[config.mk]
export PLATFORM = asap7
export DESIGN_NAME = multicycle_ctrl
export DESIGN_NICKNAME = d
export VERILOG_FILES = /design/src/rtl/multicycle_ctrl.sv
export SDC_FILE = /design/constraint.sdc
export NUM_CORES = 1
export LEC_CHECK = 0
export ABC_AREA = 1
export BUFFER_PORTS_ARGS = -buffer_cell BUFx2_ASAP7_75t_R
export CORE_MARGIN = 1
export CORE_UTILIZATION = 50
export CORNER = BC
export DETAILED_ROUTE_END_ITERATION = 12
export PLACE_DENSITY = 0.73
export SLEW_MARGIN = 10
export SYNTH_ARGS = -nofsm -noshare
export SYNTH_HDL_FRONTEND = slang
export SYNTH_SLANG_ARGS = --single-unit
[constraint.sdc]
# times in ps, capacitances in fF
create_clock -name clk -period 290 [get_ports clk]
set_clock_uncertainty 20 [all_clocks]
set_input_delay 58 -clock clk [delete_from_list [all_inputs] [get_ports clk]]
set_output_delay 58 -clock clk [all_outputs]
set_load 5 [all_outputs]
[src/rtl/multicycle_ctrl.sv]
// multicycle_ctrl: five-state multicycle MIPS-subset control FSM with decoded fields latched at ID exit.
module multicycle_ctrl #(
  parameter int unsigned MEM_LAT = 1
) (
  input  logic       clk,
  input  logic       rst,
  input  logic [5:0] opcode,
  input  logic [5:0] funct,
  input  logic       zero,
  output logic       pc_we,
  output logic       ir_we,
  output logic       rf_we,
  output logic       dm_re,
  output logic       dm_we,
  output logic [1:0] mem_width,
  output logic       load_unsigned,
  output logic       alu_src_a,
  output logic [1:0] alu_src_b,
  output logic [3:0] alu_op,
  output logic       ext_op,
  output logic       reg_dst,
  output logic [1:0] reg_src,
  output logic [1:0] pc_src,
  output logic [2:0] state,
  output logic       illegal
);
  typedef enum logic [2:0] {S_IF, S_ID, S_EX, S_MEM, S_WB} state_t;
  typedef enum logic [2:0] {C_R, C_IMM, C_LD, C_ST, C_BEQ, C_J} cls_t;
  typedef struct packed {
    cls_t       cls;
    logic [3:0] alu_op;
    logic       alu_src_a;
    logic [1:0] alu_src_b;
    logic       ext_op;
    logic       reg_dst;
    logic [1:0] reg_src;
    logic [1:0] mem_width;
    logic       load_unsigned;
  } ctl_t;
  localparam logic [3:0] A_ADD = 4'd0, A_SUB = 4'd1, A_AND = 4'd2, A_OR = 4'd3, A_NOR = 4'd4,
                         A_SLT = 4'd5, A_SLTU = 4'd6, A_SLL = 4'd7, A_SRL = 4'd8, A_SRA = 4'd9;
  state_t cur, nxt;
  ctl_t dec, ctl;
  logic ok, act;
  logic [3:0] cnt;
  logic [1:0] mw;
  logic pc_we_c, ir_we_c, rf_we_c, dm_re_c, dm_we_c, illegal_c;
  logic [1:0] pc_src_c;
  // lw/sw have bit1 set, halves bit0, bytes neither; bit2 marks the unsigned loads
  assign mw = opcode[1] ? 2'd0 : opcode[0] ? 2'd1 : 2'd2;
  always_comb begin
    dec = '0;
    ok = 1'b1;
    case (opcode)
      6'h00: begin
        dec.reg_dst = 1'b1;
        case (funct)
          6'h00: begin dec.alu_op = A_SLL; dec.alu_src_a = 1'b1; end
          6'h02: begin dec.alu_op = A_SRL; dec.alu_src_a = 1'b1; end
          6'h03: begin dec.alu_op = A_SRA; dec.alu_src_a = 1'b1; end
          6'h04: dec.alu_op = A_SLL;
          6'h06: dec.alu_op = A_SRL;
          6'h07: dec.alu_op = A_SRA;
          6'h20, 6'h21: dec.alu_op = A_ADD;
          6'h22, 6'h23: dec.alu_op = A_SUB;
          6'h24: dec.alu_op = A_AND;
          6'h25: dec.alu_op = A_OR;
          6'h27: dec.alu_op = A_NOR;
          6'h2a: dec.alu_op = A_SLT;
          6'h2b: dec.alu_op = A_SLTU;
          default: ok = 1'b0;
        endcase
      end
      6'h08: begin dec.cls = C_IMM; dec.alu_src_b = 2'd2; dec.ext_op = 1'b1; end
      6'h0d: begin dec.cls = C_IMM; dec.alu_src_b = 2'd2; dec.alu_op = A_OR; end
      6'h0f: begin dec.cls = C_IMM; dec.alu_src_b = 2'd2; dec.reg_src = 2'd2; end
      6'h20, 6'h21, 6'h23, 6'h24, 6'h25: begin
        dec.cls = C_LD;
        dec.alu_src_b = 2'd2;
        dec.ext_op = 1'b1;
        dec.reg_src = 2'd1;
        dec.mem_width = mw;
        dec.load_unsigned = opcode[2];
      end
      6'h28, 6'h29, 6'h2b: begin
        dec.cls = C_ST;
        dec.alu_src_b = 2'd2;
        dec.ext_op = 1'b1;
        dec.mem_width = mw;
      end
      6'h04: begin dec.cls = C_BEQ; dec.alu_op = A_SUB; dec.ext_op = 1'b1; end
      6'h02: dec.cls = C_J;
      default: ok = 1'b0;
    endcase
  end
  always_comb begin
    nxt = S_IF;
    pc_we_c = 1'b0;
    ir_we_c = 1'b0;
    rf_we_c = 1'b0;
    dm_re_c = 1'b0;
    dm_we_c = 1'b0;
    illegal_c = 1'b0;
    pc_src_c = 2'd0;
    case (cur)
      S_IF: begin
        ir_we_c = 1'b1;
        pc_we_c = 1'b1;
        nxt = S_ID;
      end
      S_ID: begin
        illegal_c = !ok;
        nxt = ok ? S_EX : S_IF;
      end
      S_EX: begin
        pc_src_c = ctl.cls == C_BEQ ? 2'd1 : ctl.cls == C_J ? 2'd2 : 2'd0;
        pc_we_c = ctl.cls == C_J || (ctl.cls == C_BEQ && zero);
        nxt = (ctl.cls == C_BEQ || ctl.cls == C_J) ? S_IF :
              (ctl.cls == C_LD || ctl.cls == C_ST) ? S_MEM : S_WB;
      end
      S_MEM: begin
        dm_re_c = ctl.cls == C_LD;
        dm_we_c = ctl.cls == C_ST;
        nxt = cnt > 4'd1 ? S_MEM : ctl.cls == C_LD ? S_WB : S_IF;
      end
      S_WB: rf_we_c = 1'b1;
      default: nxt = S_IF;
    endcase
  end
  always_ff @(posedge clk or negedge rst) begin
    if (!rst) begin
      cur <= S_IF;
      cnt <= '0;
      ctl <= '0;
    end else begin
      cur <= nxt;
      if (cur == S_ID && ok) ctl <= dec;
      cnt <= (cur == S_EX && nxt == S_MEM) ? 4'(MEM_LAT) : cur == S_MEM ? cnt - 4'd1 : cnt;
    end
  end
  // outputs are gated by rst so reset clears them without waiting for a clock
  assign act = cur == S_EX || cur == S_MEM || cur == S_WB;
  assign {pc_we, ir_we, rf_we, dm_re, dm_we, illegal, pc_src} =
    rst ? {pc_we_c, ir_we_c, rf_we_c, dm_re_c, dm_we_c, illegal_c, pc_src_c} : '0;
  assign mem_width = rst && act ? ctl.mem_width : 2'd0;
  assign load_unsigned = rst && act && ctl.load_unsigned;
  assign alu_src_a = rst && act && ctl.alu_src_a;
  assign alu_src_b = !rst ? 2'd0 : act ? ctl.alu_src_b : cur == S_IF ? 2'd1 : 2'd0;
  assign alu_op = rst && act ? ctl.alu_op : 4'd0;
  assign ext_op = rst && act && ctl.ext_op;
  assign reg_dst = rst && act && ctl.reg_dst;
  assign reg_src = rst && act ? ctl.reg_src : 2'd0;
  assign state = cur;
endmodule
Word level (Yosys, flattened, before mapping):

Index checks and enable logic that the tools add are counted.

* flip-flop bits (word level): 24
* word-level logic and storage cells: 119
* output and inout bits: 25
* input bits: 15

* mux-type cells: 39
* magnitude comparators: 1
* $add $sub $neg: 1
* equal/unequal tests: 36
* reduce and logical (&&, ||, !) cells: 31

Operators with widths (count)
* 6-bit == test, second input constant: 17
* 4-bit one-hot mux with 9 select lines: 1
* 6-bit by 3-bit == test with 1-bit output, second input constant: 4
* 2-bit two-way mux: 12
* 6-bit by 2-bit == test with 1-bit output, second input constant: 3
* 6-bit by 4-bit == test with 1-bit output, second input constant: 3
* 3-bit by 2-bit == test with 1-bit output, second input constant: 5
* 3-bit one-hot mux with 5 select lines: 1
* 15-bit OR reduction: 1
* 13-bit OR reduction: 1
* 6-bit logical NOT: 2
* 1-bit two-way mux: 12
* 3-bit two-way mux: 4
* 4-bit two-way mux: 3
* 3-bit one-hot mux with 4 select lines: 1
* 4-bit one-hot mux with 3 select lines: 1
* 11-bit OR reduction: 1
* 10-bit OR reduction: 1
* 3-bit == test, second input constant: 3
* 3-bit OR reduction: 3
* 1-bit logical AND: 8
* 8-bit two-way mux: 1
* 2-bit OR reduction: 4
* 8-bit OR reduction: 1
* 10 further kinds: 15

Depth between registers and ports, before layout:

Gate-level depths: netlist (run 1).

* word-level depth: 9
* mapped depth: 12

Worst setup path before layout (run 1):

OpenSTA, ideal clock, no wires.

* kind: register to output
* start point: register cur[2] (netlist: state[2])
* end point: output alu_op[0]
* slack: 26.8 ps
* cell stages (with the launch flop): 6
* required time: 212.0 ps
* buffers on the path: 1
* arrival time: 185.2 ps
* path through: DFFASRHQNx1 -> INVx1 -> AND4x1 -> AO21x1 -> BUFx2 -> AND2x2

* longest elaborated chain between the ends: 5

Ends and longest elaborated chain
* from (decl): RTL line 42 `state_t cur, nxt;`
* from (signal assigned): RTL line 136 `cur <= nxt;`
* 3-bit by 2-bit == test with 1-bit output: RTL line 142 `assign act = cur == S_EX || cur == S_MEM || cur == S_WB;`
* 1-bit logical OR: RTL line 142
* 1-bit logical OR (*): RTL line 142
* 1-bit logical AND (*): RTL line 149 `assign alu_op = rst && act ? ctl.alu_op : 4'd0;`
* 4-bit two-way mux (*): RTL line 149
* to (decl): RTL line 19 `output logic [3:0] alu_op,`

Every way passes the cells marked *; elsewhere a longest branch is shown, timed or not.

Worst setup path after layout (run 1):

* start point: input funct[1]
* end point: output illegal

* longest elaborated chain between the ends: 7

Ends and longest elaborated chain
* from (decl): RTL line 8 `input logic [5:0] funct,`
* 6-bit by 2-bit == test with 1-bit output (tied with other cells): RTL line 57 `case (funct)`
* 15-bit OR reduction (no source line) (*)
* 1-bit two-way mux (*): RTL line 57
* 1-bit one-hot mux with 2 select lines (*): RTL line 54 `case (opcode)`
* 1-bit logical NOT (*): RTL line 112 `illegal_c = !ok;`
* 1-bit two-way mux (*): RTL line 105 `case (cur)`
* 8-bit two-way mux (*): RTL line 144 `rst ? {pc_we_c, ir_we_c, rf_we_c, dm_re_c, dm_we_c, illegal_c, pc_src_c} : '0;`
* to (decl): RTL line 25 `output logic illegal`

Marks and branches as above.

==> results.cfg, run 1 <==
[outcome]
outcome = completed

[worst_setup_path]
reg2reg_slack_ps = 75
arrival_ps = 202
reg2reg_to = ctl[12]$_DFFE_PN0P_
critPathKind = input pin to primary output
worstPathMaxFanout = 6
required_ps = 212
timing.rr.start = state[0]$_DFF_PN0_
worstSetupEndpointType = primary output
rr_worst_depth = 7
cp-start-kind = input pin

[floorplan]
initial_utilization_pct = 51.0
die_w_um = 9.94
core.rowCount = 29
core_area_um2 = 61.7
die_area_um2 = 98.8
chipHeight_um = 9.94
ios = 40

[global_route]
grt_pass1_vias = 2059
grt_pass1_wl_um = 858
grt.overflow.total = 0
grt_max_degree = 18
grt_usage_pct = 6.57

[clocking]
clock_latency_ps = 36
clockRootBuffer = BUFx2
cts_buffer_depth = 2
cts.sinks = 23
cts_tree = done
cts_buffers = 3
clkTransAtPathRegs_ps = 28
h-tree-depth = 1

[logic_synthesis]
yosys_warnings = 1
syn_area_um2 = 31.5
ys_types = 29
avgSynthCellArea_um2 = 0.120
yosys_register_bits = 23
synth-seq-area-share_pct = 27.7
synth_cells = 262

[sta]
period_minus_slack_ps = 280
maxSlewViolCount = 0
worst_slack_ps = 10.2
max_freq_mhz = 3570
hold_violations = 0
fin_crit_sh_pct = 96.5
setup_viol = 0
worst_pin_slew_ps = 41.5
tns_ps = 0
relSlewSlack_pct = 87.0
holdWs_ps = 7.38
rsz0062_at_grt = no

[routing]
post_drt_wl_per_cell_um = 1.29
drc = 0
vias = 2143
viasPerCell = 5.55
finalWirelength_um = 499
ant_nets = 0
drtIter0Drc = 20
firstDrtPassIters = 2

[job]
maxCapViolations = 0

[finish]
area.growth.synth_to_final_pct = 17.8
num-fill-cells = 386
drive_gt1_share_pct = 36.6
nets = 344
diodes = 0

[placed_design]
port-buffer-count = 39
dp.final_hpwl_um = 437
place_congestion = 0.533
dp_slack_ps = 11.5

[pwr]
peakVddDrop_mv = 3.01
powerDensity_nw_per_um2 = 13000
leakage_nw = 21.0

[hold_path]
hp-class = input pin to async pin
stage by stage:
step	utilization, %	instance area, um2	total power [mW]	instances
floorplan	-	32.5	0.383	284
global placement	59.4	36.7	0.423	380
detailed placement	59.4	36.7	0.426	380
CTS	60.0	37.0	0.480	385
global route	60.1	37.1	0.499	386
finish	60.1	37.1	0.481	386
timing repair:
item / CTS / global route
hold buffers: 1 / 0
setup buffers: 0 / 1
endpoints found under the hold margin: 5 / 0
setup endpoints to repair: 13 / 1
resized for setup: 1 / 0
power breakdown:
group	switching [mW]	leakage [nW]	internal, mW
Combinational	0.167	18.5	0.103
Sequential	0.0251	2.39	0.131
Clock	0.0359	0.174	0.0185
state kept, by name, summed over array words and instances (netlist names):
name,count
state,3
cnt,4
ctl,16
worst max-delay path, cell delays in order:
cell	delay, ps
BUFx2	21
INVx3	14
NOR2x2	10
INVx2	10
NOR2x1	10
NOR2x1	10
NAND2x1	8
OAI21x1	12
AND4x1	24
BUFx2	21
synthesized netlist by cell type:
library cell	count	share of area [%]
NOR3x1	4	2.0
OA21x2	2	0.65
BUFx12f	1	0.83
OR4x1	1	0.32
AND4x1	4	1.3
INVx2	9	1.7
INVx3	2	0.46
NAND3x1	6	3.1
NAND2x1	50	14
NAND3x2	1	0.93
NAND2x2	25	12
AND3x1	16	4.4
AO21x1	8	2.2
OR2x2	2	0.56
BUFx6f	4	1.9
DFFASRHQNx1	23	28
TIEHIx1	1	0.14
AND2x2	16	4.4
NOR2x2	8	3.7
XOR2x2	1	0.51
BUFx2	2	0.46
AO32x1	2	0.74
OAI21x1	9	3.3
AND4x2	1	0.37
OAI22x1	1	0.46
AOI21x1	5	1.9
INVx1	40	5.6
INVx4	1	0.28
NOR2x1	17	4.7
layer usage:
metal | global-route usage (%) | routed length [um] | vias up | share of wire (%)
M7 | 0 | 0 | - | 0
M6 | 0 | 0 | 0 | 0
M5 | 2.33 | 20 | 0 | 4.0
M4 | 1.41 | 34 | 25 | 6.8
M3 | 13.9 | 254 | 101 | 51
M2 | 14.2 | 190 | 1113 | 38
M1 | - | - | 904 | -
worst max-delay path by stage:
stage                        from         to  depth (start not counted)
6_report                 funct[1]    illegal                         10
5_1_grt        state[0]$_DFF_PN0_      dm_re                          5
4_1_cts        state[0]$_DFF_PN0_      dm_re                          5
3_5_place_dp             funct[1]    illegal                         10
3_3_place_gp             funct[1]    illegal                         10
2_1_floorplan  state[2]$_DFF_PN0_  alu_op[0]                          5
layout by cell type (no fill, tap or decap), types with 5 or more instances in the layout:
| cell type | count |
|---|---|
| OAI21x1 | 9 |
| NAND3x1 | 6 |
| DFFASRHQNx1 | 23 |
| BUFx3 | 5 |
| AO21x1 | 7 |
| NAND2x1 | 50 |
| NOR2x1 | 17 |
| INVx1 | 40 |
| NOR2x2 | 8 |
| TIEHIx1 | 23 |
| INVx2 | 9 |
| NAND2x2 | 25 |
| AND3x1 | 16 |
| AND2x2 | 16 |
| AOI21x1 | 5 |
| BUFx2 | 44 |
cell type report:
| type | instances | area [um2] | area share [%] |
|---|---|---|---|
| well taps | 58 | 1.69 | 4.56 |
| inverters | 52 | 2.51 | 6.76 |
| repair buffers | 47 | 3.65 | 9.82 |
| flip-flops and latches | 23 | 8.72 | 23.5 |
| multi-input cells | 179 | 19.3 | 51.9 |
| clock buffers | 4 | 0.292 | 0.786 |
| tie cells | 23 | 1.01 | 2.71 |
cell families (layout without fill, tap and decap cells):
logic type / Yosys count / count (layout) / share of synthesized area [%]
DFF: 23 / 23 / 27.7
buffers and inverters: 59 / 103 / 11.1
AOI/OAI and AO/OA: 27 / 27 / 9.25
other: 1 / 23 / 0.139
xor gates and xnor gates: 1 / 1 / 0.509
and+or+nand+nor: 151 / 151 / 51.3
No activity file was read; power rests on OpenSTA's default activity.
==> inputs of run 2 (changes only) <==
==> constraint.sdc (replaced) <==
# times in ps, capacitances in fF
create_clock -name clk -period 270 [get_ports clk]
set_clock_uncertainty 20 [all_clocks]
set_input_delay 27 -clock clk [delete_from_list [all_inputs] [get_ports clk]]
set_output_delay 27 -clock clk [all_outputs]
set_load 5 [all_outputs]
==> run 2 against run 1 <==
Via count decreased by 3.0%. First-iteration DRC count increased by 120%. Worst hold slack got worse by 6.7 ps. Largest power group unchanged. Sequential power increased by 8%. Critical endpoint is now alu_op[1]. Sequential share of layout area grew 0.18 points. Design area down 0.75%. Count of clock-buffer cells in the layout is the same. Critical path depth down 5. Highest routed layer unchanged. Largest cell class unchanged. Final cell count is 0.52% lower. Core utilization fell by 0.45 points. Power grew 5.7%.
==> results.cfg, run 2 (same netlist as run 1, synthesis figures left out) <==
[clocking]
cts_tree = done
clkTransAtPathRegs_ps = 28
clockRootBuffer = BUFx2
cts.sinks = 23
cts_buffers = 3
post_cts_resized = 0
cts_buffer_depth = 2
clock_latency_ps = 35
h-tree-depth = 1

[routing]
post_drt_wl_per_cell_um = 1.28
drc = 0
vias = 2079
drtIter0Drc = 44
finalWirelength_um = 492
viasPerCell = 5.41
ant_nets = 0
firstDrtPassIters = 2

[worst_setup_path]
required_ps = 223
cp-start-kind = register
worstPathMaxFanout = 13
reg2reg_to = ctl[8]$_DFFE_PN0P_
timing.rr.start = state[0]$_DFF_PN0_
arrival_ps = 211
reg2reg_slack_ps = 54
rr_worst_depth = 7
worstSetupEndpointType = primary output
critPathKind = register to primary output

[sta]
setup_viol = 0
period_minus_slack_ps = 258
hold_violations = 0
holdWs_ps = 0.640
maxSlewViolCount = 0
worst_pin_slew_ps = 62.7
relSlewSlack_pct = 80.4
fin_crit_sh_pct = 95.5
max_freq_mhz = 3880
rsz0062_at_grt = no
tns_ps = 0

[job]
maxCapViolations = 0

[pwr]
peakVddDrop_mv = 3.32
clkPwrFrac_pct = 11.4
p_total_mw = 0.508
swShare_pct = 47.8
switchingPower_mw = 0.243
combPwrFrac_pct = 55.3
p_seq_share_pct = 33.3
powerDensity_nw_per_um2 = 13800
p_int_mw = 0.265
leakage_nw = 20.7

[global_route]
grt_max_degree = 24
grt.overflow.total = 0
grt_usage_pct = 6.59
grt_pass1_wl_um = 864
grt_pass1_vias = 2081

[outcome]
outcome = completed

[finish]
diodes = 0
largest_reg_flops = 16
final_cell_mix = 50 x NAND2x1, 46 x BUFx2, 40 x INVx1
drive_gt1_share_pct = 35.9
top_register = ctl
nets = 342
final_common_cell = NAND2x1
finalInstanceArea_um2 = 36.8
layoutNonFillerInstCount = 384
area.growth.synth_to_final_pct = 16.9

[placed_design]
place_inst = 377
place_congestion = 0.515
dp.final_hpwl_um = 427
placed_area_um2 = 36.3
port-buffer-count = 39

[floorplan]
core_area_um2 = 61.7
core.rowCount = 29
die_area_um2 = 98.8
chipHeight_um = 9.94
initial_utilization_pct = 51.0
ios = 40
die_w_um = 9.94

[hold_path]
hp-class = input pin to async pin
run 2: cell count changes in the layout (fill, tap and decap cells not counted), sizes merged:
cell,change
BUF,-2
run 2: final cells by class:
cell class                      count  area, um2
Inverter                           52       2.51
Clock buffer                        4      0.292
Sequential cell                    23       8.72
Timing Repair Buffer               45       3.38
Fill cell                         368       24.9
Tap cell                           58       1.69
Multi-Input combinational cell    179       19.2
Tie cell                           23       1.01
run 2: worst max-delay path by stage:
| stage | slack, ps | endpoint | cells after the start | start |
|---|---|---|---|---|
| detailed placement | 37 | ctl[12]$_DFFE_PN0P_ | 10 | opcode[2] |
| global route | 3 | alu_op[1] | 5 | state[2]$_DFF_PN0_ |
| global placement | 39 | ctl[12]$_DFFE_PN0P_ | 10 | opcode[2] |
| floorplan | 38 | alu_op[0] | 5 | state[2]$_DFF_PN0_ |
| finish | 12 | alu_op[1] | 5 | state[2]$_DFF_PN0_ |
| CTS | 11 | alu_op[1] | 5 | state[2]$_DFF_PN0_ |
run 2: worst max-delay path: stages, from the launching register on:
cell	delay [ps]
DFFASRHQNx1	55
INVx1	18
AND4x1	26
AO21x1	35
AND2x2	20
BUFx2	19
run 2: power groups by stage:
stage,clock [mW],sequential (mW),combinational [mW]
4_1_cts,0.0593,0.169,0.284
5_1_grt,0.0624,0.172,0.295
6_report,0.0581,0.169,0.281
3_3_place_gp,0,0.172,0.279
3_5_place_dp,0,0.173,0.282
2_1_floorplan,0,0.169,0.242
run 2: stage by stage:
stage,worst slack (ps),util [%]
floorplan,37.8,-
global placement,39.3,58.9
global route,2.97,59.7
detailed placement,37.4,58.9
CTS,10.6,59.7
finish,12.0,59.7
run 2: per-layer routing:
layer | routed length, um | share of wire (%) | track usage, %
M2 | 183 | 37 | 14.3
M3 | 252 | 51 | 13.6
M4 | 30 | 6.1 | 1.28
M5 | 25 | 5.1 | 2.93
M6 | 0 | 0 | 0
M7 | 0 | 0 | 0
run 2: repair_timing:
item | CTS | global route
hold buffers | 3 | 0
endpoints found under the hold margin | 23 | 0
setup buffers | 0 | 0
